==> src/rtl/multdiv_sequencer.sv <==
// Execute-stage sequencer for the iterative mul/div unit: latches operands, issues
// one start strobe, stalls the front of the pipe, then emits a single writeback.
module multdiv_sequencer #(
  parameter int          MAX_CYCLES   = 40,
  parameter logic [31:0] MUL_EXC_CODE = 32'd4,
  parameter logic [31:0] DIV_EXC_CODE = 32'd5
) (
  input  logic        clock,
  input  logic        reset,
  input  logic        x_mul,
  input  logic        x_div,
  input  logic [4:0]  x_rd,
  input  logic [31:0] x_operandA,
  input  logic [31:0] x_operandB,
  input  logic        cancel,
  output logic        ctrl_MULT,
  output logic        ctrl_DIV,
  output logic [31:0] md_operandA,
  output logic [31:0] md_operandB,
  input  logic [31:0] md_result,
  input  logic        md_ready,
  input  logic        md_exception,
  output logic        stall,
  output logic        busy,
  output logic        wb_valid,
  output logic [4:0]  wb_rd,
  output logic [31:0] wb_data,
  output logic        timeout
);

  // Handshake: md_ready is a single-cycle valid with no back-pressure; md_result and
  // md_exception are only looked at in BUSY while md_ready is high.
  typedef enum logic [1:0] {IDLE, START, BUSY, DONE} state_t;

  state_t      state, nextState;
  logic        opMul;
  logic [4:0]  rdReg;
  logic [31:0] opA, opB, resReg;
  logic        excReg;
  logic [5:0]  cycleCount;
  logic        timeoutReg;
  logic        req, hitLimit;

  assign req      = (x_mul | x_div) & ~cancel;
  assign hitLimit = (cycleCount == 6'(MAX_CYCLES - 1));

  always_ff @(posedge clock or posedge reset) begin
    if (reset) state <= IDLE;
    else       state <= nextState;
  end

  always_comb begin
    nextState = state;
    case (state)
      IDLE:  if (req) nextState = START;
      START: nextState = cancel ? IDLE : BUSY;
      BUSY: begin
        if (cancel)                     nextState = IDLE;
        else if (md_ready || hitLimit)  nextState = DONE;
      end
      DONE:    nextState = IDLE;
      default: nextState = IDLE;
    endcase
  end

  always_ff @(posedge clock or posedge reset) begin
    if (reset) begin
      opMul      <= 1'b0;
      rdReg      <= 5'd0;
      opA        <= 32'd0;
      opB        <= 32'd0;
      resReg     <= 32'd0;
      excReg     <= 1'b0;
      cycleCount <= 6'd0;
      timeoutReg <= 1'b0;
    end else begin
      case (state)
        IDLE: begin
          if (req) begin
            opMul  <= x_mul;  // mul wins when both type bits are set
            rdReg  <= x_rd;
            opA    <= x_operandA;
            opB    <= x_operandB;
            resReg <= 32'd0;
            excReg <= 1'b0;
          end
        end
        START: cycleCount <= 6'd0;
        BUSY: begin
          if (!cancel) begin
            cycleCount <= cycleCount + 6'd1;
            if (md_ready) begin
              resReg <= md_result;
              excReg <= md_exception;
            end else if (hitLimit) begin
              excReg     <= 1'b1;
              timeoutReg <= 1'b1;
            end
          end
        end
        default: ;
      endcase
    end
  end

  assign md_operandA = opA;
  assign md_operandB = opB;
  assign timeout     = timeoutReg;
  assign busy        = (state != IDLE);
  assign ctrl_MULT   = (state == START) &&  opMul;
  assign ctrl_DIV    = (state == START) && !opMul;

  // In IDLE the stall follows the request combinationally, held low while in reset.
  always_comb begin
    stall = 1'b0;
    case (state)
      IDLE:        stall = req & ~reset;
      START, BUSY: stall = 1'b1;
      default:     stall = 1'b0;
    endcase
  end

  always_comb begin
    wb_valid = 1'b0;
    wb_rd    = 5'd0;
    wb_data  = 32'd0;
    if (state == DONE) begin
      if (excReg) begin
        wb_valid = 1'b1;
        wb_rd    = 5'd30;
        wb_data  = opMul ? MUL_EXC_CODE : DIV_EXC_CODE;
      end else if (rdReg != 5'd0) begin
        wb_valid = 1'b1;
        wb_rd    = rdReg;
        wb_data  = resReg;
      end
    end
  end

endmodule
==> config.mk <==
export PLATFORM = asap7
export DESIGN_NAME = multdiv_sequencer
export DESIGN_NICKNAME = d
export VERILOG_FILES = /design/src/rtl/multdiv_sequencer.sv
export SDC_FILE = /design/constraint.sdc
export NUM_CORES = 1
export LEC_CHECK = 0
export BUFFER_PORTS_ARGS = -buffer_cell BUFx2_ASAP7_75t_R
export CAP_MARGIN = 20
export CORE_AREA = 1 1 14.9 15.1
export CORNER = BC
export CTS_CLUSTER_SIZE = 40
export DETAILED_ROUTE_END_ITERATION = 12
export DIE_AREA = 0 0 15.9 16.1
export GPL_TIMING_DRIVEN = 0
export HOLD_SLACK_MARGIN = 15.0
export PLACE_DENSITY_LB_ADDON = 0.15
export SETUP_SLACK_MARGIN = 10.0
export SYNTH_ARGS = -nofsm -noshare
export SYNTH_HDL_FRONTEND = slang
export SYNTH_SLANG_ARGS = --single-unit
==> constraint.sdc <==
# times in ps, capacitances in fF
create_clock -name clock -period 250 [get_ports clock]
set_input_delay 12.5 -clock clock [delete_from_list [all_inputs] [get_ports clock]]
set_output_delay 12.5 -clock clock [all_outputs]
set_load 10 [all_outputs]
==> results.toml, run 1 <==
[clock_network]
cts_tree = "built"
cts_buffers = 9
clock_latency_ps = 51
cts.clk_slew.worst_paths_ps = 24
cts_root_buffer = "BUFx4"
cts_buffer_depth = 2
cts.sinks = 112
htree_num_levels = 3

[logic_synthesis]
synth_simple_gate_area_share_pct = 20.2
synthArstFlopShare_pct = 100
synth-xor-area-share_pct = 0
netlist_area_um2 = 79.7
ys.flop_type = "DFFASRHQNx1"
syn_inst = 557
ys_ff_latch = 112
syn_area_per_cell_um2 = 0.143
yosysWarnings = 1
synth_fa_ha_area_share_pct = 0
synth_comb_area_leader = "simple AND/OR/NAND/NOR gates"
synth_compound_area_share_pct = 15.7
yosys.cell_types.count = 28
synth-seq-area-share_pct = 53.3

[layout]
multiInputGateArea_um2 = 29.7
diodes = 0
regArea_um2 = 42.5
fin_area_um2 = 140
fillCellCount = 895
drive_gt1_share_pct = 60.0
syn_to_final_growth_pct = 75.3
final_cell_mix = "BUFx2 (592), DFFASRHQNx1 (112), TIEHIx1 (112)"
final_common_cell = "BUFx2"
instances_no_fill = 1414
layout.nets = 1415

[power]
power_density_nw_per_um2 = 17100
p_sw_mw = 1.02
ir_worst_vdd_mv = 5.86
clkPwrFrac_pct = 16.3
p_comb_share_pct = 49.8
power.leakage_nw = 77.5
seq_power_share_pct = 33.9
power.internal_mw = 1.37
netSwitchingFraction_pct = 42.6

[global_route]
grt_usage_pct = 10.2
grt-ovfl-total = 0
grt_first_pass_wirelength_mm = 3.40
grt_max_degree = 61
first_global_vias = 7146

[routing]
drc = 0
wl_m4_um = 252
drt_iter0_markers = 228
viasPerCell = 5.89
dr.pass1.iters = 4
wl_per_cell_um = 1.79
dr_wl_m3_mm = 1.36
vias = 8334
drtAntennaViolNets = 0
wirelength_mm = 2.54
wl_m2_um = 771

[status]
status = "finished, final reports clean"

[timing]
max_slew_margin_pct = 60.5
fin_ws_ps = 12.5
rsz0062_at_grt = "yes"
worstMarginPinSlew_ps = 126
drv_slew = 0
finalSetupViolations = 0
fin_skew_ps = 3.93
whs_ps = 15.2
fmax_ghz = 4.21
min_period_over_period_pct = 95.0
min_period_ps = 238
hold_viol_final = 0

[worst_hold_path]
hold_class = "in2reg"

[worst_setup_path]
critPathRequiredTime_ps = 238
worstSetupStartpointType = "flip-flop"
cp_data_arrival_time_ps = 225
critPathKind = "reg2out"
critPathCaptureType = "output port"
crit_fanout = 6

[floorplan]
io_pins = 215
core-area_um2 = 190
rows = 51
start_util_pct = 41.9
die_y_um = 16.1
dieArea_um2 = 256
die_width_um = 15.9

[placement]
place.gp.congestion = 0.586
port_buffers = 213
post-place-ws_ps = 47.3
dp_hpwl_mm = 1.48
dpl.cell_count = 984
postPlaceCellArea_um2 = 103

[flow_run]
cap_violations = 0
## critical path, stage by stage (launching register included)
cell and delay [ps]:
DFFASRHQNx1 51, AND5x2 30, OR3x2 38, BUFx6f 22, NOR2x1 11, BUFx6f 18
## cell usage after synthesis, drive strengths merged, types with 2 or more instances
cell type,number,area (um2)
AND2,4,0.350
AND3,5,0.437
AND5,34,3.97
AO21,37,3.24
AOI21,7,0.816
BUF,39,3.81
DFFASRHQN,112,42.5
INV,110,4.83
NAND2,78,6.88
NOR2,35,3.06
OA21,73,7.45
OA211,3,0.350
OR2,2,0.175
OR3,7,0.612
OR4,3,0.306
## cell type report
cell class                 count  area share (%)
inverter                     110            3.50
multi-input combinational    295            21.2
clock inverter                 4           0.459
clock buffer                  12            1.00
sequential                   112            30.4
tap                          102            2.13
buffer                        39            2.92
tie                          112            3.51
timing repair buffer         628            34.9
## power by group through the flow
stage               Combinational (mW)  Sequential, mW  Clock (mW)
finish                            1.19           0.809       0.389
global route                      1.22           0.816       0.411
CTS                               1.08           0.804       0.393
detailed placement               0.924           0.821           0
global placement                 0.915           0.825           0
floorplan                        0.730           0.814           0
## final timing paths
| check | start | to | slack (ps) | depth (start not counted) |
|---|---|---|---|---|
| setup / recovery | rdReg[4] | wb_data[21] | 12 | 5 |
| hold / removal | md_ready | timeout | 15 | 5 |
| setup reg to reg | state[1] | md_operandA[0] | 47 | 9 |
| hold reg to reg | cycleCount[4] | cycleCount[4] | 46 | 1 |
| max in group asynchronous | reset | md_operandB[9] | 146 | 7 |
| min in group asynchronous | reset | cycleCount[0] | 20 | 6 |
## metal layers
layer	up-vias	GRT usage (%)	share of wire [%]
M3	643	21.2	54
M2	4350	21.1	30
M6	0	0	0.039
M1	3170	-	-
M7	-	0	0
M5	2	4.45	6.0
M4	169	3.32	9.9
## what timing repair did
action / CTS / global route
setup buffers: 2 / 14
hold endpoints to repair: 163 / 161
pin swaps: 0 / 5
cloned: 0 / 3
setup endpoints to repair: 31 / 31
hold buffers: 201 / 194
resized for setup: 38 / 91
## stage by stage
step	util, %	TNS, ps	power [mW]
2_1_floorplan	-	0	1.54
3_3_place_gp	54.2	-3690	1.74
3_5_place_dp	54.3	0	1.74
4_1_cts	63.5	0	2.27
5_1_grt	73.4	0	2.45
6_report	73.4	0	2.39
## flip-flops by register name, summed over array words and instances, names as in the netlist
signal and count:
cycleCount 6, excReg 1, md_operandA 32, md_operandB 32, opMul 1, rdReg 5, resReg 32, state 2
timeout 1
## cell families after synthesis
logic type             after synthesis
other                                1
AOI/OAI and AO/OA                  125
buffers and inverters              149
and+or+nand+nor                    170
DFF                                112
No activity file was read; power rests on OpenSTA's default activity.
==> run 2: changes to the inputs <==
--- a/config.mk
+++ b/config.mk
@@ -7,11 +7,13 @@
 export LEC_CHECK = 0
 export BUFFER_PORTS_ARGS = -buffer_cell BUFx2_ASAP7_75t_R
 export CAP_MARGIN = 20
-export CORE_AREA = 1 1 14.9 15.1
+export CELL_PAD_IN_SITES_DETAIL_PLACEMENT = 0
+export CELL_PAD_IN_SITES_GLOBAL_PLACEMENT = 1
+export CORE_AREA = 1 1 15.3 15.5
 export CORNER = BC
 export CTS_CLUSTER_SIZE = 40
 export DETAILED_ROUTE_END_ITERATION = 12
-export DIE_AREA = 0 0 15.9 16.1
+export DIE_AREA = 0 0 16.3 16.5
 export GPL_TIMING_DRIVEN = 0
 export HOLD_SLACK_MARGIN = 15.0
 export PLACE_DENSITY_LB_ADDON = 0.15
==> run 2 against run 1 <==
Against the previous run: global-route usage down 0.80 points; first-iteration DRC count down 28%; utilization down 5.0 points; non-clock buffer count down 2; highest routed layer is now M5; cell area down 0.13%; combinational power about the same; critical path depth unchanged; cell count about the same; sequential share of layout area about the same; worst setup slack worse by 0.56 ps; largest power group unchanged; via count down 2.4%; flip-flop and latch count unchanged.
==> results.toml, run 2 (synthesis gave the netlist of run 1 again) <==
[power]
ir_worst_vdd_mv = 5.54
seq_power_share_pct = 34.5
total_power_mw = 2.34
p_sw_mw = 1.00
power.leakage_nw = 77.0
clkPwrFrac_pct = 15.1
power_density_nw_per_um2 = 16700
netSwitchingFraction_pct = 42.9
p_comb_share_pct = 50.4
power.internal_mw = 1.34

[worst_setup_path]
path_common_cell = "BUFx6f"
worstSetupStartpointType = "flip-flop"
crit_chain = "AND5x2 -> OR3x2 -> BUFx6f -> NOR2x1 -> BUFx6f"
worst-path-stages = 5
crit_buf_inv = 2
critPathCaptureType = "output port"
crit_fanout = 6
crit_family = "simple AND/OR/NAND/NOR gates"
critPathRequiredTime_ps = 238
cp_data_arrival_time_ps = 226
slowest_stage = "DFFASRHQNx1"
slowest_delay_ps = 51
reg2reg_depth = 10
critPathKind = "reg2out"

[timing]
min_period_over_period_pct = 95.2
worstMarginPinSlew_ps = 116
rsz0062_at_grt = "yes"
whs_ps = 14.1
max_slew_margin_pct = 63.8
hold_viol_final = 0
drv_slew = 0
fin_skew_ps = 3.31
finalSetupViolations = 0
fmax_ghz = 4.20
min_period_ps = 238
fin_ws_ps = 11.9

[routing]
dr.pass1.iters = 3
wl_m2_um = 800
wirelength_mm = 2.32
dr_wl_m3_mm = 1.17
wl_m4_um = 227
drt_iter0_markers = 165
drtAntennaViolNets = 0
viasPerCell = 5.75
wl_per_cell_um = 1.64
vias = 8134
drc = 0

[clock_network]
cts_buffer_depth = 2
clock_latency_ps = 51
htree_num_levels = 3
cts_root_buffer = "BUFx4"
cts.sinks = 112
cts_buffers = 9
cts.clk_slew.worst_paths_ps = 24
cts_tree = "built"

[placement]
postPlaceCellArea_um2 = 104
dp_hpwl_mm = 1.47
post-place-ws_ps = 45.8
port_buffers = 213
place.gp.congestion = 0.582

[flow_run]
cap_violations = 0

[global_route]
grt_max_degree = 59
grt_first_pass_wirelength_mm = 3.28
grt_usage_pct = 9.42
grt-ovfl-total = 0
first_global_vias = 7060

[layout]
syn_to_final_growth_pct = 75.1
drive_gt1_share_pct = 60.2
layout.nets = 1413
fin_area_um2 = 140
final_cell_mix = "BUFx2 (591), DFFASRHQNx1 (112), TIEHIx1 (112)"
diodes = 0
final_common_cell = "BUFx2"

[floorplan]
core-area_um2 = 204
dieArea_um2 = 269
die_width_um = 16.3
start_util_pct = 39.1
die_y_um = 16.5
io_pins = 215
rows = 53

[worst_hold_path]
hold_class = "in2async"

[status]
status = "finished, final reports clean"
-- run 2: cell count changes in the layout (fill, tap and decap cells not counted), sizes merged --
cell | before | now
INV | 113 | 114
BUF | 679 | 675
-- run 2: timing repair --
| action | CTS | global route |
|---|---|---|
| hold buffers | 204 | 191 |
| gates cloned | 0 | 3 |
| setup endpoints to repair | 31 | 31 |
| resized for setup | 38 | 95 |
| pin swaps | 0 | 4 |
| setup buffers | 3 | 11 |
| hold endpoints to repair | 165 | 163 |
-- run 2: per-layer routing --
metal  vias up  GRT usage [%]  part of all wire [%]
M6           0              0                     0
M5           0           3.91                   5.4
M4         144           3.25                   9.8
M2        4309           20.5                    34
M7           -              0                     0
M1        3165              -                     -
M3         516           18.7                    50
-- run 2: area by class of cell --
type / instances / area [um2]
clock inverter: 5 / 0.685
buffer: 39 / 4.02
tie: 112 / 4.90
multi-input combinational: 295 / 29.8
fill: 1027 / 64.4
clock buffer: 10 / 1.09
inverter: 110 / 4.91
sequential: 112 / 42.5
timing repair buffer: 626 / 48.6
tap: 106 / 3.09
-- run 2: path summary, 6_finish.rpt --
| check | slack [ps] | startpoint | endpoint |
|---|---|---|---|
| setup reg to reg | 38 | state[0] | md_operandB[8] |
| min in group clock | 19 | cancel | state[1] |
| setup / recovery | 12 | rdReg[3] | wb_data[5] |
| hold reg to reg | 46 | cycleCount[4] | cycleCount[4] |
| hold / removal | 14 | reset | cycleCount[5] |
| max in group asynchronous | 159 | reset | md_operandB[28] |
-- run 2: metrics by stage --
stage | setup TNS, ps | util (%) | std cells
global route | 0 | 68.4 | 1415
detailed placement | 0 | 50.8 | 988
finish | 0 | 68.4 | 1415
global placement | -4050 | 50.6 | 987
CTS | 0 | 59.4 | 1210
floorplan | 0 | - | 668
-- run 2: power groups by stage --
stage	combinational, mW	sequential [mW]	clock (mW)
2_1_floorplan	0.730	0.814	0
5_1_grt	1.21	0.813	0.378
6_report	1.18	0.806	0.353
3_5_place_dp	0.925	0.820	0
4_1_cts	1.08	0.802	0.361
3_3_place_gp	0.918	0.824	0
-- run 2: worst min-delay path, delay by kind of cell --
family	cells	cell delay (ps)
buffers and inverters	5	77
==> run 3: changes to the inputs <==
--- a/config.mk
+++ b/config.mk
@@ -7,13 +7,11 @@
 export LEC_CHECK = 0
 export BUFFER_PORTS_ARGS = -buffer_cell BUFx2_ASAP7_75t_R
 export CAP_MARGIN = 20
-export CELL_PAD_IN_SITES_DETAIL_PLACEMENT = 0
-export CELL_PAD_IN_SITES_GLOBAL_PLACEMENT = 1
-export CORE_AREA = 1 1 15.3 15.5
+export CORE_AREA = 1 1 14.9 15.1
 export CORNER = BC
 export CTS_CLUSTER_SIZE = 40
 export DETAILED_ROUTE_END_ITERATION = 12
-export DIE_AREA = 0 0 16.3 16.5
+export DIE_AREA = 0 0 15.9 16.1
 export GPL_TIMING_DRIVEN = 0
 export HOLD_SLACK_MARGIN = 15.0
 export PLACE_DENSITY_LB_ADDON = 0.15
==> constraint.sdc (replaced) <==
# times in ps, capacitances in fF
create_clock -name clock -period 250 [get_ports clock]
set_input_delay 25 -clock clock [delete_from_list [all_inputs] [get_ports clock]]
set_output_delay 25 -clock clock [all_outputs]
set_load 10 [all_outputs]
==> run 3 against run 2 <==
Against the previous run: cell area down 5.8%; cell count down 8.2%; power up 0.17%; clock skew up 0.48 ps; clock-buffer cell count up 2; largest cell class unchanged; clock power up 9.3%; critical path depth unchanged; sequential power about the same.
==> results.toml, run 3 (synthesis gave the netlist of run 1 again) <==
[status]
status = "finished, final reports clean"

[global_route]
grt_max_degree = 61
first_global_vias = 7251
grt_usage_pct = 10.4
grt-ovfl-total = 0
grt_first_pass_wirelength_mm = 3.45

[timing]
tns_ps = 0
min_period_ps = 242
min_period_over_period_pct = 96.9
drv_slew = 0
max_slew_margin_pct = 51.8
fmax_ghz = 4.13
finalSetupViolations = 0
hold_viol_final = 0
fin_skew_ps = 3.79
rsz0062_at_grt = "yes"
worstMarginPinSlew_ps = 154

[worst_hold_path]
hold_class = "in2async"

[layout]
layout.nets = 1300
diodes = 0
fin_area_um2 = 132
final_cell_mix = "BUFx2 (482), DFFASRHQNx1 (112), TIEHIx1 (112)"
fillCellCount = 952
final_common_cell = "BUFx2"
syn_to_final_growth_pct = 65.0
drive_gt1_share_pct = 56.8
multiInputGateArea_um2 = 30.0
regArea_um2 = 42.5
instances_no_fill = 1299

[routing]
drt_iter0_markers = 109
dr.pass1.iters = 4
drtAntennaViolNets = 0
wl_per_cell_um = 1.77
wirelength_mm = 2.30
wl_m4_um = 245
vias = 7715
dr_wl_m3_mm = 1.18
viasPerCell = 5.94
wl_m2_um = 730
drc = 0

[placement]
dp_hpwl_mm = 1.48
postPlaceCellArea_um2 = 103
place.gp.congestion = 0.586
dpl.cell_count = 984
port_buffers = 213

[clock_network]
htree_num_levels = 3
cts.clk_slew.worst_paths_ps = 25
clock_latency_ps = 51
cts_buffers = 9
cts_root_buffer = "BUFx4"
cts_tree = "built"
cts.sinks = 112
cts_buffer_depth = 2

[worst_setup_path]
cp_data_arrival_time_ps = 217
critPathRequiredTime_ps = 225
crit_fanout = 6
regToRegSetupSlack_ps = 44
critPathKind = "reg2out"
critPathCaptureType = "output port"
worstSetupStartpointType = "flip-flop"

[floorplan]
die_width_um = 15.9
die_y_um = 16.1
start_util_pct = 41.9
io_pins = 215
rows = 51
dieArea_um2 = 256
core-area_um2 = 190

[flow_run]
cap_violations = 0

[power]
ir_worst_vdd_mv = 5.86
power.leakage_nw = 71.2
power_density_nw_per_um2 = 17800
total_power_mw = 2.34
run 3: changes by cell type in the layout (fill, tap and decap cells not counted), moves of 2 or more:
cell / delta
INVx5: +2
BUFx2: -109
NOR2x2: +2
NOR2x1: -2
BUFx3: -3
INVx4: -3
run 3: timing repair:
action | 4_1_cts | 5_1_grt
pin swaps | 5 | 6
hold endpoints to repair | 163 | 82
endpoints found under the setup margin | 31 | 33
setup buffers | 12 | 0
resized for setup | 93 | 49
cloned | 3 | 0
hold buffers | 204 | 82
run 3: worst max-delay path: stages, from the launching register on:
cell	delay (ps)
DFFASRHQNx1	48
AND5x2	27
OR3x2	37
BUFx6f	24
NOR2x2	9
BUFx6f	17
run 3: layer usage:
metal  share of wire, %  vias up  track usage, %
M3                   52      592            21.7
M5                  5.9        0            4.38
M4                   11      142            3.26
M2                   32     4041            21.5
M7                    0        -               0
M1                    -     2940               -
M6                    0        0               0
run 3: layout make-up:
| type | count | area share [%] |
|---|---|---|
| Tie cell | 112 | 3.73 |
| Inverter | 110 | 3.76 |
| Clock inverter | 4 | 0.488 |
| Sequential cell | 112 | 32.3 |
| Multi-Input combinational cell | 295 | 22.8 |
| Buffer | 37 | 2.84 |
| Clock buffer | 12 | 1.06 |
| Timing Repair Buffer | 515 | 30.8 |
| Tap cell | 102 | 2.26 |
run 3: power breakdown:
part	internal [mW]	switching, mW	leakage (nW)
clock network	0.151	0.235	1.45
logic	0.481	0.668	56.8
registers	0.708	0.0983	12.9
total	1.34	1.00	71.2
run 3: path summary, 6_finish.rpt:
check                              startpoint         endpoint  cells past startpoint
worst max register to register       state[1]  md_operandB[19]                      9
worst max-delay path                 rdReg[4]      wb_data[21]                      5
worst min-delay path                    reset  md_operandA[31]                      4
worst min register to register  cycleCount[4]    cycleCount[4]                      1
max in group asynchronous               reset  md_operandB[12]                      5
min in group clock                   md_ready          timeout                      4
run 3: through the flow:
step           utilization, %  setup WS [ps]  hold WS [ps]
2_1_floorplan               -           18.1          19.0
3_3_place_gp             54.2          -52.1          39.0
3_5_place_dp             54.3           34.8          38.9
4_1_cts                  65.2           3.13         -13.8
5_1_grt                  69.1         -0.624          15.9
6_report                 69.1           7.85          14.1
